## src/rtl/csa_pkg.sv

```systemverilog
// Shared state type and sizing helpers for the carry-save accumulator/resolver.
package csa_pkg;

    typedef enum logic [1:0] {
        ACCUM   = 2'd0,
        RESOLVE = 2'd1,
        DONE    = 2'd2
    } csa_state_e;

    localparam int DEF_WIDTH = 64;
    localparam int DEF_CHUNK = 16;

    // A single-chunk resolve still needs a 1-bit counter to keep the port legal.
    function automatic int chunk_cnt_w(input int width, input int chunk);
        return (width / chunk > 1) ? $clog2(width / chunk) : 1;
    endfunction

endpackage

```

## src/rtl/csa_3to2.sv

```systemverilog
// Combinational 3:2 carry-save compressor; carry is returned unshifted plus its MSB.
module csa_3to2
    import csa_pkg::*;
#(
    parameter int WIDTH = DEF_WIDTH
) (
    input  logic [WIDTH-1:0] x,
    input  logic [WIDTH-1:0] y,
    input  logic [WIDTH-1:0] z,
    output logic [WIDTH-1:0] sum,
    output logic [WIDTH-1:0] carry,
    output logic             carry_msb
);

    assign sum       = x ^ y ^ z;
    assign carry     = (x & y) | (x & z) | (y & z);
    assign carry_msb = carry[WIDTH-1];

endmodule

```

## src/rtl/csa_accum_resolve.sv

```systemverilog
// Carry-save multi-operand accumulator with chunked carry-propagate resolve.
// Optional overflow tracking and the out_ovf port are enabled by CSA_OVF_DETECT_EN.
module csa_accum_resolve
    import csa_pkg::*;
#(
    parameter int WIDTH = DEF_WIDTH,
    parameter int CHUNK = DEF_CHUNK
) (
    input  logic             clk,
    input  logic             rst_n,
    input  logic             in_valid,
    output logic             in_ready,
    input  logic [WIDTH-1:0] in_data,
    input  logic             in_last,
    output logic             out_valid,
    input  logic             out_ready,
    output logic [WIDTH-1:0] out_sum
`ifdef CSA_OVF_DETECT_EN
    ,
    output logic             out_ovf
`endif
);

    localparam int NCHUNK = WIDTH / CHUNK;
    localparam int CW     = chunk_cnt_w(WIDTH, CHUNK);
    localparam logic [CW-1:0] LAST_CNT = CW'(NCHUNK - 1);

    if (WIDTH % CHUNK != 0) begin : g_chunk_check
        $error("csa_accum_resolve: WIDTH must be a multiple of CHUNK");
    end

    csa_state_e       state_q, state_d;
    logic [WIDTH-1:0] s_q, s_d;
    logic [WIDTH-1:0] c_q, c_d;
    logic [CW-1:0]    cnt_q, cnt_d;
    logic             cy_q, cy_d;
    logic [WIDTH-1:0] sum_q, sum_d;

    logic [WIDTH-1:0] csa_sum;
    logic [WIDTH-1:0] csa_carry;
    logic             csa_carry_msb;
    logic [CHUNK-1:0] s_chunk, c_chunk, add_chunk;
    logic             cy_n;

    csa_3to2 #(.WIDTH(WIDTH)) u_csa (
        .x         (s_q),
        .y         (c_q),
        .z         (in_data),
        .sum       (csa_sum),
        .carry     (csa_carry),
        .carry_msb (csa_carry_msb)
    );

    // The top carry bit is shifted out of the word; only overflow tracking may observe it.
    logic unused_carry_top;
    assign unused_carry_top = csa_carry[WIDTH-1];

`ifdef CSA_OVF_DETECT_EN
    logic ovf_q, ovf_d;
    assign out_ovf = ovf_q;
`else
    logic unused_carry_msb;
    assign unused_carry_msb = csa_carry_msb;
`endif

    assign in_ready  = (state_q == ACCUM);
    assign out_valid = (state_q == DONE);
    assign out_sum   = sum_q;

    always_comb begin
        state_d = state_q;
        s_d     = s_q;
        c_d     = c_q;
        cnt_d   = cnt_q;
        cy_d    = cy_q;
        sum_d   = sum_q;
`ifdef CSA_OVF_DETECT_EN
        ovf_d   = ovf_q;
`endif
        s_chunk = '0;
        c_chunk = '0;
        for (int k = 0; k < NCHUNK; k++) begin
            if (cnt_q == CW'(k)) begin
                s_chunk = s_q[k*CHUNK +: CHUNK];
                c_chunk = c_q[k*CHUNK +: CHUNK];
            end
        end
        {cy_n, add_chunk} = {1'b0, s_chunk} + {1'b0, c_chunk} + {{CHUNK{1'b0}}, cy_q};

        unique case (state_q)
            ACCUM: begin
                if (in_valid) begin
                    s_d = csa_sum;
                    c_d = {csa_carry[WIDTH-2:0], 1'b0};
`ifdef CSA_OVF_DETECT_EN
                    ovf_d = ovf_q | csa_carry_msb;
`endif
                    if (in_last) begin
                        state_d = RESOLVE;
                        cnt_d   = '0;
                        cy_d    = 1'b0;
                    end
                end
            end
            RESOLVE: begin
                for (int k = 0; k < NCHUNK; k++) begin
                    if (cnt_q == CW'(k)) begin
                        sum_d[k*CHUNK +: CHUNK] = add_chunk;
                    end
                end
                cy_d  = cy_n;
                cnt_d = cnt_q + 1'b1;
                if (cnt_q == LAST_CNT) begin
                    state_d = DONE;
`ifdef CSA_OVF_DETECT_EN
                    ovf_d = ovf_q | cy_n;
`endif
                end
            end
            DONE: begin
                if (out_ready) begin
                    state_d = ACCUM;
                    s_d     = '0;
                    c_d     = '0;
`ifdef CSA_OVF_DETECT_EN
                    ovf_d   = 1'b0;
`endif
                end
            end
            default: state_d = ACCUM;
        endcase
    end

    always_ff @(posedge clk or negedge rst_n) begin
        if (!rst_n) begin
            state_q <= ACCUM;
            s_q     <= '0;
            c_q     <= '0;
            cnt_q   <= '0;
            cy_q    <= 1'b0;
            sum_q   <= '0;
`ifdef CSA_OVF_DETECT_EN
            ovf_q   <= 1'b0;
`endif
        end else begin
            state_q <= state_d;
            s_q     <= s_d;
            c_q     <= c_d;
            cnt_q   <= cnt_d;
            cy_q    <= cy_d;
            sum_q   <= sum_d;
`ifdef CSA_OVF_DETECT_EN
            ovf_q   <= ovf_d;
`endif
        end
    end

endmodule
```

## config.mk

```make
export PLATFORM = asap7
export DESIGN_NAME = csa_accum_resolve
export DESIGN_NICKNAME = d
export VERILOG_FILES = /design/src/rtl/csa_pkg.sv /design/src/rtl/csa_3to2.sv /design/src/rtl/csa_accum_resolve.sv
export SDC_FILE = /design/constraint.sdc
export NUM_CORES = 1
export LEC_CHECK = 0
export ABC_AREA = 1
export BUFFER_PORTS_ARGS = -buffer_cell BUFx4_ASAP7_75t_R
export CAP_MARGIN = 20
export CORE_MARGIN = 1.5
export CORE_UTILIZATION = 25
export CORNER = TC
export DETAILED_ROUTE_END_ITERATION = 16
export GPL_ROUTABILITY_DRIVEN = 1
export PLACE_DENSITY = 0.49
export REMOVE_ABC_BUFFERS = 1
export SETUP_SLACK_MARGIN = 2.0
export SKIP_CTS_REPAIR_TIMING = 1
export SLEW_MARGIN = 20
export SYNTH_ARGS = -nofsm -noshare
export SYNTH_HDL_FRONTEND = slang
export SYNTH_SLANG_ARGS = --single-unit
```

## constraint.sdc

```tcl
# times in ps, capacitances in fF
create_clock -name clk -period 570 [get_ports clk]
set_clock_uncertainty 15 [all_clocks]
set_input_delay 114 -clock clk [delete_from_list [all_inputs] [get_ports clk]]
set_output_delay 114 -clock clk [all_outputs]
set_load 1 [all_outputs]
```

## asap7_excerpts/config.mk

```make
# Some lines of asap7/config.mk
# The design's config.mk overrides what is set with ?=.
export DONT_USE_CELLS          = *x1p*_ASAP7* *xp*_ASAP7*
export DONT_USE_CELLS          += SDF* ICG*
export PLACE_DENSITY ?= 0.60
export MIN_ROUTING_LAYER       ?= M2
export MIN_CLK_ROUTING_LAYER   ?= M4
export MAX_ROUTING_LAYER       ?= M7
```

## asap7_excerpts/tech.lef

```lef
# Some lines of asap7/lef/asap7_tech_1x_201209.lef
LAYER M2
  TYPE ROUTING ;
  DIRECTION HORIZONTAL ;
  WIDTH 0.018 ;
  PITCH 0.045 0.036 ;
END M2
LAYER M3
  TYPE ROUTING ;
  DIRECTION VERTICAL ;
  PITCH 0.036 ;
  WIDTH 0.018 ;
END M3
LAYER M4
  TYPE ROUTING ;
  DIRECTION HORIZONTAL ;
  PITCH 0.048 ;
  WIDTH 0.024 ;
END M4
LAYER M5
  TYPE ROUTING ;
  DIRECTION VERTICAL ;
  PITCH 0.048 ;
  WIDTH 0.024 ;
END M5
LAYER M6
  TYPE ROUTING ;
  DIRECTION HORIZONTAL ;
  PITCH 0.064 ;
  WIDTH 0.032 ;
END M6
LAYER M7
  TYPE ROUTING ;
  DIRECTION VERTICAL ;
  PITCH 0.064 ;
  WIDTH 0.032 ;
  TYPE ROUTING ;
  DIRECTION VERTICAL ;
END M7
# Some lines of asap7/lef/asap7sc7p5t_28_R_1x_220121a.lef
SITE asap7sc7p5t
  CLASS CORE ;
  SIZE 0.054 BY 0.270 ;
END asap7sc7p5t
```

## asap7_excerpts/setRC.tcl

```tcl
# Some lines of asap7/setRC.tcl
# kohm/um and fF/um, for estimates until the routed wires are extracted.
set_layer_rc -layer M2 -resistance 4.62311E-02 -capacitance 1.84542E-01
set_layer_rc -layer M3 -resistance 3.63251E-02 -capacitance 1.53955E-01
set_layer_rc -layer M4 -resistance 2.03083E-02 -capacitance 1.89434E-01
set_layer_rc -layer M5 -resistance 1.93005E-02 -capacitance 1.71593E-01
set_layer_rc -layer M6 -resistance 1.18619E-02 -capacitance 1.76146E-01
set_layer_rc -layer M7 -resistance 1.25311E-02 -capacitance 1.47030E-01
set_wire_rc -signal -resistance 3.23151E-02 -capacitance 1.73323E-01
set_wire_rc -clock -resistance 5.13971E-02 -capacitance 1.44549E-01
```

## asap7_excerpts/cells.lib

```liberty
/* An excerpt, not the whole library; the values are those that the flow read. It holds, for a
   selection of cell families, the type with the most total area after synthesis (run 1). It also
   covers part of the worst setup path after layout (run 1). Some of that path's arcs have their
   delay table, with only the index points near the path's slews and loads. Where several tables fit
   an arc's edges, the slowest sets its delay; tables that set no delay on this path are left out.
   All files have the units and conditions of the first. Everything else is left out. */
/* asap7/lib/NLDM/asap7sc7p5t_AO_RVT_TT_nldm_211120.lib.gz */
library (asap7sc7p5t_AO_RVT_TT_nldm_211120) {
  delay_model : table_lookup;
  capacitive_load_unit (1,ff);
  leakage_power_unit : "1pW";
  time_unit : "1ps";
  voltage_unit : "1V";
  input_threshold_pct_fall : 50;
  input_threshold_pct_rise : 50;
  nom_temperature : 25;
  nom_voltage : 0.7;
  output_threshold_pct_fall : 50;
  output_threshold_pct_rise : 50;
  slew_lower_threshold_pct_fall : 10;
  slew_lower_threshold_pct_rise : 10;
  slew_upper_threshold_pct_fall : 90;
  slew_upper_threshold_pct_rise : 90;
  operating_conditions (PVT_0P7V_25C) {
    process : 1;
    temperature : 25;
    voltage : 0.7;
  }
  lu_table_template (delay_template_7x7_x1) {
    variable_1 : input_net_transition;
    variable_2 : total_output_net_capacitance;
  }
  cell (AO21x1_ASAP7_75t_R) {
    area : 0.08748;
    pin (Y) {
      direction : output;
      function : "(A1 * A2) + (B)";
      timing () {
        related_pin : "B";
        timing_sense : positive_unate;
        timing_type : combinational;
        when : "(!A1 * A2)";
        cell_fall (delay_template_7x7_x1) {
          index_1 ("10, 20");
          index_2 ("1.44, 2.88, 5.76");
          values ( \
            "25.1099, 30.3734, 40.0511", \
            "27.6486, 32.9208, 42.6057" \
          );
        }
      }
    }
    pin (A1) {
      direction : input;
      capacitance : 0.556025;
      rise_capacitance : 0.556025;
      fall_capacitance : 0.547479;
    }
    pin (A2) {
      direction : input;
      capacitance : 0.57002;
      rise_capacitance : 0.57002;
      fall_capacitance : 0.56961;
    }
    pin (B) {
      direction : input;
      capacitance : 0.570737;
      rise_capacitance : 0.56451;
      fall_capacitance : 0.570737;
    }
  }
  cell (AOI21x1_ASAP7_75t_R) {
    area : 0.11664;
    leakage_power () {
      value : 126.959;
    }
    pin (Y) {
      direction : output;
      function : "(!A1 * !B) + (!A2 * !B)";
    }
    pin (A1) {
      direction : input;
      capacitance : 1.11252;
      rise_capacitance : 1.09883;
      fall_capacitance : 1.11252;
    }
    pin (A2) {
      direction : input;
      capacitance : 0.963289;
      rise_capacitance : 0.963289;
      fall_capacitance : 0.962465;
    }
    pin (B) {
      direction : input;
      capacitance : 1.13437;
      rise_capacitance : 1.13437;
      fall_capacitance : 1.1324;
    }
  }
}
/* asap7/lib/NLDM/asap7sc7p5t_OA_RVT_TT_nldm_211120.lib.gz */
library (asap7sc7p5t_OA_RVT_TT_nldm_211120) {
  lu_table_template (delay_template_7x7_x1) {
    variable_1 : input_net_transition;
    variable_2 : total_output_net_capacitance;
  }
  cell (OAI21x1_ASAP7_75t_R) {
    area : 0.11664;
    pin (Y) {
      direction : output;
      function : "(!A1 * !A2) + (!B)";
      timing () {
        related_pin : "A2";
        timing_sense : negative_unate;
        timing_type : combinational;
        cell_rise (delay_template_7x7_x1) {
          index_1 ("10, 20, 40");
          index_2 ("2.88, 5.76");
          values ( \
            "20.1832, 31.3675", \
            "22.8561, 34.0502", \
            "27.9083, 39.3948" \
          );
        }
      }
    }
    pin (A1) {
      direction : input;
      capacitance : 1.1124;
      rise_capacitance : 1.1124;
      fall_capacitance : 1.09705;
    }
    pin (A2) {
      direction : input;
      capacitance : 0.952497;
      rise_capacitance : 0.952497;
      fall_capacitance : 0.952422;
    }
    pin (B) {
      direction : input;
      capacitance : 1.25069;
      rise_capacitance : 1.24855;
      fall_capacitance : 1.25069;
    }
  }
}
/* asap7/lib/NLDM/asap7sc7p5t_SEQ_RVT_TT_nldm_220123.lib */
library (asap7sc7p5t_SEQ_RVT_TT_nldm_220123) {
  lu_table_template (delay_template_7x7) {
    variable_1 : input_net_transition;
    variable_2 : total_output_net_capacitance;
  }
  cell (DFFASRHQNx1_ASAP7_75t_R) {
    area : 0.37908;
    leakage_power () {
      value : 288.555;
    }
    pin (QN) {
      direction : output;
      function : "IQN";
      timing () {
        related_pin : "CLK";
        timing_sense : non_unate;
        timing_type : rising_edge;
        cell_rise (delay_template_7x7) {
          index_1 ("10, 20, 40");
          index_2 ("5.76, 11.52, 23.04");
          values ( \
            "80.8384, 105.117, 151.12", \
            "84.197, 108.496, 154.343", \
            "89.7751, 114.05, 160.054" \
          );
        }
      }
    }
    pin (CLK) {
      direction : input;
      capacitance : 0.462899;
      rise_capacitance : 0.462899;
      fall_capacitance : 0.461096;
    }
    pin (D) {
      direction : input;
      capacitance : 0.561679;
      rise_capacitance : 0.561679;
      fall_capacitance : 0.558755;
    }
    pin (RESETN) {
      direction : input;
      capacitance : 0.73979;
      rise_capacitance : 0.73979;
      fall_capacitance : 0.737324;
    }
    pin (SETN) {
      direction : input;
      capacitance : 1.07945;
      rise_capacitance : 1.07724;
      fall_capacitance : 1.07945;
    }
    ff (IQN,IQNN) {
      clear : "!SETN";
      clocked_on : "CLK";
      next_state : "!D";
      preset : "!RESETN";
    }
  }
}
/* asap7/lib/NLDM/asap7sc7p5t_SIMPLE_RVT_TT_nldm_211120.lib.gz */
library (asap7sc7p5t_SIMPLE_RVT_TT_nldm_211120) {
  lu_table_template (delay_template_7x7_x1) {
    variable_1 : input_net_transition;
    variable_2 : total_output_net_capacitance;
  }
  cell (NAND2x1_ASAP7_75t_R) {
    area : 0.08748;
    leakage_power () {
      value : 91.2355;
    }
    pin (Y) {
      direction : output;
      function : "(!A) + (!B)";
      timing () {
        related_pin : "B";
        timing_sense : negative_unate;
        timing_type : combinational;
        cell_rise (delay_template_7x7_x1) {
          index_1 ("10, 20, 40");
          index_2 ("0.72, 1.44");
          values ( \
            "10.162, 13.1686", \
            "13.3084, 16.7799", \
            "17.7759, 22.5123" \
          );
        }
      }
    }
    pin (A) {
      direction : input;
      capacitance : 0.990183;
      rise_capacitance : 0.990183;
      fall_capacitance : 0.953971;
    }
    pin (B) {
      direction : input;
      capacitance : 0.990331;
      rise_capacitance : 0.988843;
      fall_capacitance : 0.990331;
    }
  }
  cell (NOR2x1_ASAP7_75t_R) {
    area : 0.08748;
    leakage_power () {
      value : 82.0628;
    }
    pin (Y) {
      direction : output;
      function : "(!A * !B)";
    }
    pin (A) {
      direction : input;
      capacitance : 1.00136;
      rise_capacitance : 0.963743;
      fall_capacitance : 1.00136;
    }
    pin (B) {
      direction : input;
      capacitance : 1.01718;
      rise_capacitance : 1.01718;
      fall_capacitance : 1.01471;
    }
  }
  cell (NOR2x2_ASAP7_75t_R) {
    area : 0.1458;
    pin (Y) {
      direction : output;
      function : "(!A * !B)";
      timing () {
        related_pin : "B";
        timing_sense : negative_unate;
        timing_type : combinational;
        cell_fall (delay_template_7x7_x1) {
          index_1 ("80, 160");
          index_2 ("11.52, 23.04");
          values ( \
            "48.8873, 69.9344", \
            "66.1956, 94.2054" \
          );
        }
      }
    }
    pin (A) {
      direction : input;
      capacitance : 1.93079;
      rise_capacitance : 1.86264;
      fall_capacitance : 1.93079;
    }
    pin (B) {
      direction : input;
      capacitance : 2.05083;
      rise_capacitance : 2.05083;
      fall_capacitance : 2.04352;
    }
  }
  cell (XOR2x2_ASAP7_75t_R) {
    area : 0.16038;
    pin (Y) {
      direction : output;
      function : "(A * !B) + (!A * B)";
      timing () {
        related_pin : "A";
        timing_sense : negative_unate;
        timing_type : combinational;
        when : "B";
        cell_fall (delay_template_7x7_x1) {
          index_1 ("20, 40");
          index_2 ("2.88, 5.76, 11.52");
          values ( \
            "33.4898, 38.6542, 48.2686", \
            "37.431, 42.6306, 52.1919" \
          );
        }
      }
    }
    pin (A) {
      direction : input;
      capacitance : 0.920837;
      rise_capacitance : 0.839147;
      fall_capacitance : 0.920837;
    }
    pin (B) {
      direction : input;
      capacitance : 0.972031;
      rise_capacitance : 0.972031;
      fall_capacitance : 0.964337;
    }
  }
}
```

== Word-level counts from Yosys, hierarchy flattened ==
Cells that the tools add are included.

* Bits in registers: 197
* Input port bits: 69
* Output and inout bits: 66
* Logic and storage cells: 63

* Add/subtract/negate cells: 3
* Eq/ne operators: 9
* Multiplexer cells: 24
* Bitwise logic cells: 7
* Reduce and logical (&&, ||, !) cells: 11

{| class="wikitable"
|+ Operator list
! operator !! count
|-
| $pmux W64 S2 || 2
|-
| $mux W64 || 3
|-
| $and A63 B63 Y63 || 3
|-
| $mux W16 || 8
|-
| $xor A64 B64 Y64 || 2
|-
| $or A63 B63 Y63 || 2
|-
| $add A16 B16 Y17 || 1
|-
| $add A17 B1 Y17 || 1
|-
| $mux W2 || 6
|-
| $reduce_and A2 Y1 || 4
|-
| $eq A2 B2 Y1 const B || 3
|-
| $pmux W2 S3 || 1
|-
| $reduce_and A3 Y1 || 2
|-
| $eq A2 B1 Y1 const B || 2
|-
| $logic_not A2 Y1 || 2
|-
| $ne A2 B1 Y1 const B || 2
|-
| $ne A2 B2 Y1 const B || 2
|-
| $pmux W2 S2 || 1
|-
| $reduce_and A4 Y1 || 1
|-
| $reduce_bool A2 Y1 || 2
|-
| $add A2 B1 Y2 const B || 1
|-
| $mux W1 || 2
|-
| $pmux W1 S2 || 1
|}

== Longest topological paths before layout ==
Gate-level depths: netlist (run 1).

* Depth in word-level cells: 8
* Depth in mapped cells: 16
* Gate-level depth less buffers: 15

== Cells and area by module ==
Synthesis (run 1) repeated with hierarchy kept, for this count alone.

* Cells, all modules: 1246
* Area total of the unflattened synthesis: 173.837 sq um

{| class="wikitable"
|+ By module, submodules not included
! module !! times used !! cells each !! area each (sq um) !! sequential area each (sq um)
|-
| csa_accum_resolve || 1 || 1053 || 151.370 || 74.300
|-
| csa_3to2 || 1 || 193 || 22.468 || 0.000
|}

== Worst setup path before layout (run 1) ==
Ideal clock, no wire load.

* Path type: reg-to-reg
* From: register cnt_q[1]
* To: register sum_q[54], in the netlist out_sum[54]
* Setup time: 18.9 ps
* Data arrival time: 492.7 ps
* Data required time: 536.1 ps
* Setup slack: 43.4 ps
* Stages on the path, launching flop included: 16
* Buffers on the path: 1
* Clock period less this slack: 526.6 ps
* Path through: DFFASRHQNx1 -> INVx3 -> NOR2x2 -> BUFx4f -> AO22x1 -> AO221x1 -> FAx1 -> INVx1 -> FAx1 -> NOR2x1 -> OAI21x1 -> INVx1 -> AOI21x1 -> XOR2x2 -> NAND2x1 -> OA21x2

* Longest elaborated chain between the ends: 7
* Elaborated cells between the ends (all ways): 15
* Classes of those cells: add/sub: 2; eq/ne: 3; mux: 8; reduce/logical: 2

{| class="wikitable"
|+ Ends and longest elaborated chain
! what !! line !! text
|-
| start, declared || csa_accum_resolve.sv:35 || <nowiki>logic [CW-1:0] cnt_q, cnt_d;</nowiki>
|-
| start signal, assigned || csa_accum_resolve.sv:149 || <nowiki>cnt_q <= cnt_d;</nowiki>
|-
| $logic_not A2 Y1 || csa_accum_resolve.sv:83 || <nowiki>if (cnt_q == CW'(k)) begin</nowiki>
|-
| $mux W16 (4 in a row) || csa_accum_resolve.sv:83 ||
|-
| $add A16 B16 Y17 || csa_accum_resolve.sv:88 || <nowiki>{cy_n, add_chunk} = {1'b0, s_chunk} + {1'b0, c_chunk} + {{CHUNK{1'b0}}, cy_q};</nowiki>
|-
| $add A17 B1 Y17 || csa_accum_resolve.sv:88 ||
|-
| end signal, assigned || csa_accum_resolve.sv:151 || <nowiki>sum_q <= sum_d;</nowiki>
|-
| end, declared || csa_accum_resolve.sv:37 || <nowiki>logic [WIDTH-1:0] sum_q, sum_d;</nowiki>
|}

Several ways; a longest one is shown, not always the timed one.
A chain may end at the register's enable or synchronous reset.

== Worst setup path after layout (run 1) ==
* From: register cnt_q[0]
* To: register sum_q[38], in the netlist out_sum[38]

The elaborated chain is that of the path after synthesis.

== Use of the excerpt's cells after synthesis (run 1) ==
{| class="wikitable"
|+ Cells by type
! cell !! count !! area (sq um)
|-
| DFFASRHQNx1 || 196 || 74.300
|-
| NAND2x1 || 188 || 16.446
|-
| NOR2x1 || 164 || 14.347
|-
| AOI21x1 || 92 || 10.731
|-
| OAI21x1 || 72 || 8.398
|-
| XOR2x2 || 36 || 5.774
|-
| AO21x1 || 61 || 5.336
|-
| NOR2x2 || 4 || 0.583
|-
| types not in the excerpt (28) || 613 || 49.791
|-
| all cells || 1426 || 185.705
|}

== Worst setup path after layout (run 1), arc by arc ==
Extracted parasitics: loads include the wires, and delays are computed at the effective capacitance, not at the whole load.

* Path type: reg-to-reg
* Launch clock arrival: 84.0 ps

{| class="wikitable"
|+ Arcs
! cell !! pins !! transitions !! wire delay to the input (ps) !! input slew (ps) !! fanout !! load (fF) !! cell delay (ps)
|-
| DFFASRHQNx1 || CLK->QN || rise->rise || 0.0 || 17.3 || 6 || 7.84 || 91.8
|-
| NOR2x2 || B->Y || rise->fall || 0.6 || 83.4 || 13 || 12.26 || 49.1
|-
| AO22x1 || A2->Y || fall->fall || 2.1 || 63.0 || 1 || 0.63 || 36.7
|-
| AO21x1 || B->Y || fall->fall || 0.0 || 11.4 || 1 || 1.59 || 26.0
|-
| FAx1 || CI->CON || fall->rise || 0.1 || 16.2 || 3 || 2.86 || 38.9
|-
| INVx1 || A->Y || rise->fall || 0.2 || 68.5 || 2 || 2.88 || 30.6
|-
| FAx1 || CI->CON || fall->rise || 0.1 || 35.1 || 2 || 2.12 || 39.3
|-
| NOR2x1 || A->Y || rise->fall || 0.2 || 58.1 || 1 || 1.20 || 23.9
|-
| OAI21x1 || A2->Y || fall->rise || 0.1 || 23.7 || 3 || 3.24 || 25.1
|-
| INVx1 || A->Y || rise->fall || 0.3 || 36.8 || 1 || 1.00 || 14.4
|-
| AOI21x1 || A2->Y || fall->rise || 0.0 || 15.6 || 3 || 3.14 || 22.5
|-
| XOR2x2 || A->Y || rise->fall || 0.2 || 36.2 || 4 || 4.79 || 39.8
|-
| NAND2x1 || B->Y || fall->rise || 0.7 || 24.6 || 1 || 0.66 || 14.0
|-
| OA21x2 || B->Y || rise->rise || 0.1 || 36.1 || 1 || 0.70 || 26.6
|}

* Data arrival time: 567.5 ps
* Data required time: 619.6 ps
* Setup slack: 52.1 ps

==> flow_summary.toml, run 1 <==
[clocking]
cts_tree = "done"
cts_sinks = 196
path_clk_slew_ps = 17
numCtsBuffers = 17
clockBufferDepth = 2
clock_latency_ps = 89
ctsRootBufferMaster = "BUFx8"
htreeDepth = 4

[drt]
vias_per_cell = 6.78
highest_layer = "M5"
dr_wl_m4_um = 418
wl_m2_um = 2090
drt-total-wl_um = 4890
postRouteAntennaNets = 0
dr.pass1.iters = 4
vias = 13600
wire_per_inst_um = 2.44
wl_m3_um = 2210
drtIter0Drc = 209
route.detailed.drc = 0

[place]
place_hpwl_um = 3690
dp_cells = 1973
port_buffers = 134
gp_congestion = 0.551

[sta]
hold_viol = 0
slew_headroom_pct = 31.0
fin_crit_ps = 518
post-route-period-util_pct = 90.9
fmax_mhz = 1930
slew_violations = 0
rsz0062_at_grt = "no"
tightest_slew_ps = 221
setup_violations = 0

[yosys]
netlist_area_um2 = 186
postSynthCellCount = 1426
yosys-top-cells-area = "DFFASRHQNx1 (40%), NAND2x1 (8.9%), NOR2x1 (7.7%)"
synth_commonest_cells = "INVx1 (227), DFFASRHQNx1 (196), NAND2x1 (188)"
yosysMostFrequentCell = "INVx1"
yosysWarningCount = 1
synth.distinct_cells = 36
synth_top_area_share_pct = 40.0
synth.largest_area_cell = "DFFASRHQNx1"
ys_seq_area_share_pct = 40.0
syn_area_per_cell_um2 = 0.130
synth-main-ff-cell = "DFFASRHQNx1"
synthArstFlopShare_pct = 100
synth-seq-cells = 196

[grt]
grt_pass1_wl_um = 7290
grt_pass1_vias = 12100
track_usage_pct = 6.44
grt_overflow_total = 0
grt_max_degree = 101

[layout]
area_growth_pct = 18.8
diodes = 0
drive_gt1_share_pct = 20.1
nets = 1812
stdcell_count = 2005

[run_status]
status = "finished, final reports clean"

[setup_path]
worstSetupPathType = "reg2reg"
cp_slowest_stage_delay_ps = 92
critical_path.max_fanout = 13
critPathSlowestCell = "DFFASRHQNx1"
critPathLaunchType = "flop"
reg2reg_from = "cnt_q[0]"
r2r_slack_ps = 52
crit_arrival_ps = 567
reg2reg_depth = 13
reg2reg_to = "out_sum[38]"
path_cells = "NOR2x2, AO22x1, AO21x1, FAx1, INVx1, FAx1, NOR2x1, OAI21x1, INVx1, AOI21x1, XOR2x2, NAND2x1, OA21x2"
end_kind = "flop"
critPathRequiredTime_ps = 620

[floorplanning]
dieArea_um2 = 915
start_util_pct = 25.3
fp-row-count = 100
io_pins = 135
core-area_um2 = 735
dieWidth_um = 30.3
fp.dieH_um = 30.3

[run]
cap_violations = 0

[hold_path]
hp-class = "in2async"
-- critical path: cells and delay by family (launching register included) --
kind | cells | cell delay, ps
AOI/OAI and AO/OA | 5 | 137
DFF | 1 | 92
and+or+nand+nor | 3 | 87
adders and majority gates | 2 | 78
buffers and inverters | 2 | 45
xor gates and xnor gates | 1 | 40
-- registers in the layout, summed over array words and instances (netlist names) --
register and cells:
out_sum 64, state_q 2, s_q 64, cnt_q 2, c_q 63, cy_q 1
-- worst max-delay path by stage --
| stage | from | to | slack, ps | cells past startpoint |
|---|---|---|---|---|
| 5_1_grt | cnt_q[0] | out_sum[38] | 30 | 13 |
| 3_3_place_gp | cnt_q[0] | out_sum[38] | 61 | 13 |
| 2_1_floorplan | state_q[1] | s_q[1] | -568 | 7 |
| 6_report | cnt_q[0] | out_sum[38] | 52 | 13 |
| 4_1_cts | cnt_q[0] | out_sum[22] | 47 | 13 |
| 3_5_place_dp | cnt_q[0] | out_sum[38] | 52 | 13 |
-- cell usage in the layout, fill, tap and decap left out, types with 2 or more instances in the layout --
cell,n
AND2x2,26
OAI21x1,72
NOR2x2,4
AO32x1,29
INVx3,4
OAI22x1,7
FAx1,2
INVx1,226
TIEHIx1,196
BUFx16f,16
OA21x2,45
NAND2x2,3
INVx2,4
BUFx3,21
AO221x1,36
CKINVDCx5p33,2
AOI22x1,17
AOI21x1,92
NAND2x1,188
XNOR2x2,9
XOR2x2,36
DFFASRHQNx1,196
AO22x1,4
NOR2x1,164
AND3x1,71
BUFx4,133
BUFx6f,6
INVx6,4
OR2x2,28
NAND3x1,2
AO21x1,61
INVx4,2
OR3x1,37
-- kinds of logic (layout without fill, tap and decap cells) --
family | Yosys count | count (layout) | share of synthesized area, %
adder cells (fa/ha/maj) | 3 | 3 | 0.290
AO/OA/AOI/OAI | 365 | 365 | 22.6
AND/OR/NAND/NOR | 524 | 524 | 25.0
buffers and inverters | 291 | 424 | 8.10
other | 1 | 196 | 0.0236
flip-flops | 196 | 196 | 40.0
XOR/XNOR | 46 | 46 | 3.98
-- metal layers --
layer	GRT usage (%)	vias up
M7	0	-
M6	0	0
M5	1.84	0
M4	2.69	84
M3	11.8	655
M2	15.4	7786
M1	-	5060
-- metrics by stage --
| stage | setup slack, ps | util [%] | setup TNS (ps) | hold slack, ps | cell area [um^2] |
|---|---|---|---|---|---|
| CTS | 46.9 | 30.0 | 0 | 25.6 | 221 |
| finish | 52.1 | 30.0 | 0 | 17.8 | 221 |
| global placement | 60.9 | 29.0 | 0 | 55.0 | 213 |
| detailed placement | 52.3 | 29.0 | 0 | 55.1 | 213 |
| global route | 30.0 | 30.0 | 0 | 12.0 | 221 |
| floorplan | -568 | - | -43766 | 55.3 | 189 |
-- layout make-up --
type | count | area, um^2
Inverter | 231 | 10.2
Fill cell | 3442 | 514
Tie cell | 196 | 8.57
Tap cell | 251 | 7.32
Sequential cell | 196 | 74.3
Clock buffer | 19 | 5.58
Clock inverter | 13 | 2.00
Multi-Input combinational cell | 938 | 96.3
Timing Repair Buffer | 161 | 16.4
Power of run 1 is not shown: default switching activity piles up to over one toggle a cycle in this logic, so the estimate is an artifact.
==> run 2: changes to the inputs <==
Settings changed: ABC_AREA 1 to not set, CORE_ASPECT_RATIO set to 1.25, SLEW_MARGIN 20 to not set.
==> run 2 against run 1 <==
Compared with the run above: critical path depth down 2; core utilization is 0.27 points lower; sequential share of layout area rose by 0.84 points; synthesized area is 1.7% lower; first-iteration DRC count rose by 17%; via count shrank 8.0%; count of clock-buffer cells in the layout up 1; critical path type unchanged; highest routed layer unchanged.
==> flow_summary.toml, run 2 <==
[yosys]
ys_seq_area_share_pct = 40.7
syn_area_per_cell_um2 = 0.143
yosys-top-cells-area = "DFFASRHQNx1 (41%), XOR2x2 (6.9%), OAI21x1 (6.3%)"
postSynthCellCount = 1275
synth_top_area_share_pct = 40.7
synth_commonest_cells = "DFFASRHQNx1 (196), INVx1 (158), NAND2x1 (118)"
synthArstFlopShare_pct = 100
synth-main-ff-cell = "DFFASRHQNx1"
synth-seq-cells = 196
yosysMostFrequentCell = "DFFASRHQNx1"
netlist_area_um2 = 182
yosysWarningCount = 1
synth.largest_area_cell = "DFFASRHQNx1"
synth.distinct_cells = 39

[grt]
grt_pass1_vias = 11600
grt_pass1_wl_um = 6660
grt_max_degree = 172
grt_overflow_total = 0
track_usage_pct = 5.86

[sta]
tightest_slew_ps = 265
setup_violations = 0
timing.hold.ws_ps = 34.3
slew_headroom_pct = 17.2
hold_viol = 0
post-route-period-util_pct = 95.7
rsz0062_at_grt = "no"
fin_crit_ps = 545
fmax_mhz = 1830
slew_violations = 0

[drt]
drtIter0Drc = 245
postRouteAntennaNets = 0
route.detailed.drc = 0
dr.pass1.iters = 4
drt-total-wl_um = 4400
wire_per_inst_um = 2.44
vias = 12500
vias_per_cell = 6.94

[power_and_ir_drop]
leakage_nw = 144
ir_drop_mv = 4.17
p_per_area_nw_per_um2 = 16300

[clocking]
htreeDepth = 4
clock_latency_ps = 84
cts_tree = "done"
path_clk_slew_ps = 17
numCtsBuffers = 17
clockBufferDepth = 2
ctsRootBufferMaster = "BUFx8"
cts_sinks = 196

[place]
port_buffers = 134
dpl_cell_area_um2 = 207
place_hpwl_um = 3100
gp_congestion = 0.546
dp_cells = 1768

[floorplanning]
fp.dieH_um = 33.2
start_util_pct = 25.2
core-area_um2 = 723
fp-row-count = 111
dieArea_um2 = 902
dieWidth_um = 27.2
io_pins = 135

[layout]
drive_gt1_share_pct = 33.5
stdcell_area_um2 = 215
area_growth_pct = 18.0
stdcell_count = 1802
nFillCells = 3343
layout_common_cells = "DFFASRHQNx1 (196), TIEHIx1 (196), INVx1 (158), BUFx4 (133), NAND2x1 (118)"
nets = 1638
diodes = 0

[setup_path]
critPathRequiredTime_ps = 615
r2r_slack_ps = 25
reg2reg_depth = 11
worstSetupPathType = "reg2reg"
critPathLaunchType = "flop"
critical_path.max_fanout = 39
reg2reg_to = "out_sum[63]"
reg2reg_from = "cnt_q[0]"
crit_arrival_ps = 590
end_kind = "flop"

[hold_path]
hp-class = "in2async"

[run]
cap_violations = 0

[run_status]
status = "finished, final reports clean"
## run 2: logic make-up after synthesis
family	synth area share, %
XOR/XNOR	7.91
flip-flops	40.7
other	0.0240
adder cells (fa/ha/maj)	5.11
AO/OA/AOI/OAI	21.9
AND/OR/NAND/NOR	17.2
buffers and inverters	7.07
## run 2: cell type report
cell class | count | area (um^2) | share of cell area, %
Sequential cell | 196 | 74.3 | 34.5
Clock buffer | 20 | 5.73 | 2.66
Clock inverter | 12 | 1.60 | 0.745
Tie cell | 196 | 8.57 | 3.98
Inverter | 159 | 7.00 | 3.25
Tap cell | 222 | 6.47 | 3.01
Timing Repair Buffer | 152 | 16.4 | 7.61
Multi-Input combinational cell | 845 | 95.2 | 44.2
## run 2: critical path: stages (launching register included)
cell	delay [ps]
DFFASRHQNx1	93
BUFx3	62
INVx4	28
BUFx3	48
AO211x2	49
AOI211x1	23
OA22x2	37
AND5x1	27
OA211x2	39
OA31x2	26
XOR2x2	38
OA21x2	23
## run 2: per-layer routing
| metal | routed length [um] | global-route usage, % | vias up | share of wire [%] |
|---|---|---|---|---|
| M1 | - | - | 4694 | - |
| M2 | 1890 | 13.9 | 7263 | 43 |
| M3 | 2100 | 11.3 | 470 | 48 |
| M4 | 280 | 1.70 | 77 | 6.4 |
| M5 | 141 | 1.80 | 0 | 3.2 |
| M6 | 0 | 0 | 0 | 0 |
| M7 | 0 | 0 | - | 0 |
## run 2: worst max path at each step
stage | startpoint | end | slack [ps] | depth (start not counted)
global route | cnt_q[0] | out_sum[12] | 9 | 13
finish | cnt_q[0] | out_sum[63] | 25 | 11
detailed placement | cnt_q[0] | out_sum[44] | 30 | 13
global placement | cnt_q[0] | out_sum[44] | 35 | 13
floorplan | in_valid | c_q[28] | -869 | 4
CTS | cnt_q[0] | out_sum[47] | 23 | 11
## run 2: power breakdown
| group | leakage, nW | internal (mW) | switching (mW) |
|---|---|---|---|
| combinational | 98.3 | 1.12 | 1.01 |
| sequential | 35.1 | 0.722 | 0.264 |
| clock | 10.4 | 0.224 | 0.181 |
| total | 144 | 2.06 | 1.45 |
## run 2: stage by stage
stage | utilization (%) | total power [mW] | setup slack, ps | setup TNS [ps]
6_report | 29.8 | 3.51 | 24.6 | 0
5_1_grt | 29.8 | 3.66 | 8.97 | 0
4_1_cts | 29.6 | 3.52 | 23.4 | 0
3_5_place_dp | 28.6 | 3.12 | 29.7 | 0
3_3_place_gp | 28.6 | 3.10 | 34.9 | 0
2_1_floorplan | - | 2.75 | -869 | -82040
Power figures use the tool's default switching activity.
==> run 3: changes to the inputs <==
Settings changed: CORE_UTILIZATION 25 to 35, PLACE_DENSITY 0.49 to 0.61.
==> run 3 against run 2 <==
Compared with the run above: sequential share of layout area is 0.32 points higher; global-route usage is 1.3 points higher; highest routed layer unchanged; flip-flop and latch count stayed put; non-clock buffer count is 2 lower; sequential power is 0.4% lower; setup slack better by 4.0 ps; maximum frequency is 0.75% higher; register-to-register slack better by 4 ps; combinational power hardly changed; first-iteration DRC count is 9.0% lower.
==> flow_summary.toml, run 3 (synthesis gave the netlist of run 2 again) <==
[sta]
post-route-period-util_pct = 95.0
tightest_slew_ps = 241
fmax_mhz = 1850
slew_violations = 0
hold_viol = 0
fin_setup_tns_ps = 0
setup_ws_ps = 28.6
timing.hold.ws_ps = 23.4
setup_violations = 0
rsz0062_at_grt = "no"
slew_headroom_pct = 24.6
fin_crit_ps = 541

[grt]
grt_pass1_vias = 11400
track_usage_pct = 7.19
grt_overflow_total = 0
grt_max_degree = 172
grt_pass1_wl_um = 6260

[layout]
area_growth_pct = 16.9
diodes = 0
stdcell_area_um2 = 213
layout_common_cells = "DFFASRHQNx1 (196), TIEHIx1 (196), INVx1 (158), BUFx4 (133), NAND2x1 (118)"
drive_gt1_share_pct = 33.3
nets = 1636

[hold_path]
hp-class = "in2async"

[clocking]
cts_tree = "done"
numCtsBuffers = 17
clock_latency_ps = 86
htreeDepth = 4
clockBufferDepth = 2
path_clk_slew_ps = 15
cts_sinks = 196
ctsRootBufferMaster = "BUFx8"

[drt]
postRouteAntennaNets = 0
drt-total-wl_um = 4000
vias_per_cell = 7.08
vias = 12500
wire_per_inst_um = 2.27
route.detailed.drc = 0
drtIter0Drc = 223
dr.pass1.iters = 4

[setup_path]
path_cells = "BUFx3, OR2x2, OAI21x1, AO21x1, XOR2x2, AND5x1, OA211x2, NOR3x1, XNOR2x2, OA21x2"
end_kind = "flop"
critPathLaunchType = "flop"
critical_path.max_fanout = 67
crit_arrival_ps = 584
worstSetupPathType = "reg2reg"
reg2reg_depth = 10
critPathRequiredTime_ps = 613
cp_slowest_stage_delay_ps = 89
critPathSlowestCell = "DFFASRHQNx1"

[place]
dpl_cell_area_um2 = 206
gp_congestion = 0.560
place_hpwl_um = 2830
port_buffers = 134
pre_cts_ws_ps = 40.4

[run]
cap_violations = 0

[floorplanning]
start_util_pct = 35.3
fp.dieH_um = 28.5
dieWidth_um = 23.4
fp-row-count = 94
io_pins = 135
dieArea_um2 = 668
core-area_um2 = 517

[power_and_ir_drop]
p_per_area_nw_per_um2 = 16300
leakage_nw = 143
ir_drop_mv = 5.09

[run_status]
status = "finished, final reports clean"
-- run 3: worst paths after layout --
kind / startpoint / to / slack [ps]
min in group clk: s_q[0] / c_q[1] / 43
setup / recovery: cnt_q[0] / out_sum[13] / 29
hold / removal: rst_n / out_sum[50] / 23
max in group asynchronous: rst_n / out_sum[47] / 341
hold reg to reg: s_q[0] / c_q[1] / 43
setup reg to reg: cnt_q[0] / out_sum[13] / 29
-- run 3: worst max-delay path, delay by kind of cell (launching register included) --
family,cells,cell delay [ps]
AOI/OAI and AO/OA,4,106
xor gates and xnor gates,2,85
buffers and inverters,1,84
DFF,1,89
and+or+nand+nor,3,110
-- run 3: area by class of cell --
type	instances	area, um^2
Fill cell	2602	303
Multi-Input combinational cell	845	95.2
Sequential cell	196	74.3
Timing Repair Buffer	150	16.2
Tie cell	196	8.57
Inverter	159	7.00
Clock buffer	19	5.55
Tap cell	188	5.48
Clock inverter	10	0.977
-- run 3: where the power goes --
group	total [mW]	internal (mW)	switching, mW
clock	0.388	0.216	0.172
sequential	0.982	0.722	0.260
combinational	2.11	1.12	0.994
-- run 3: layer usage --
layer  track usage [%]  vias to the layer above  wire length [um]
M7                   0                        -                 0
M6                   0                        0                 0
M5                1.66                        0                95
M4                2.24                       76               343
M3                14.4                      603              1970
M2                16.9                     7124              1600
M1                   -                     4687                 -
-- run 3: metrics by stage --
stage / total power, mW / util (%) / cells
2_1_floorplan: 2.75 / - / 1396
3_3_place_gp: 3.07 / 39.9 / 1732
3_5_place_dp: 3.10 / 39.9 / 1732
4_1_cts: 3.49 / 41.1 / 1761
5_1_grt: 3.62 / 41.3 / 1763
6_report: 3.48 / 41.3 / 1763
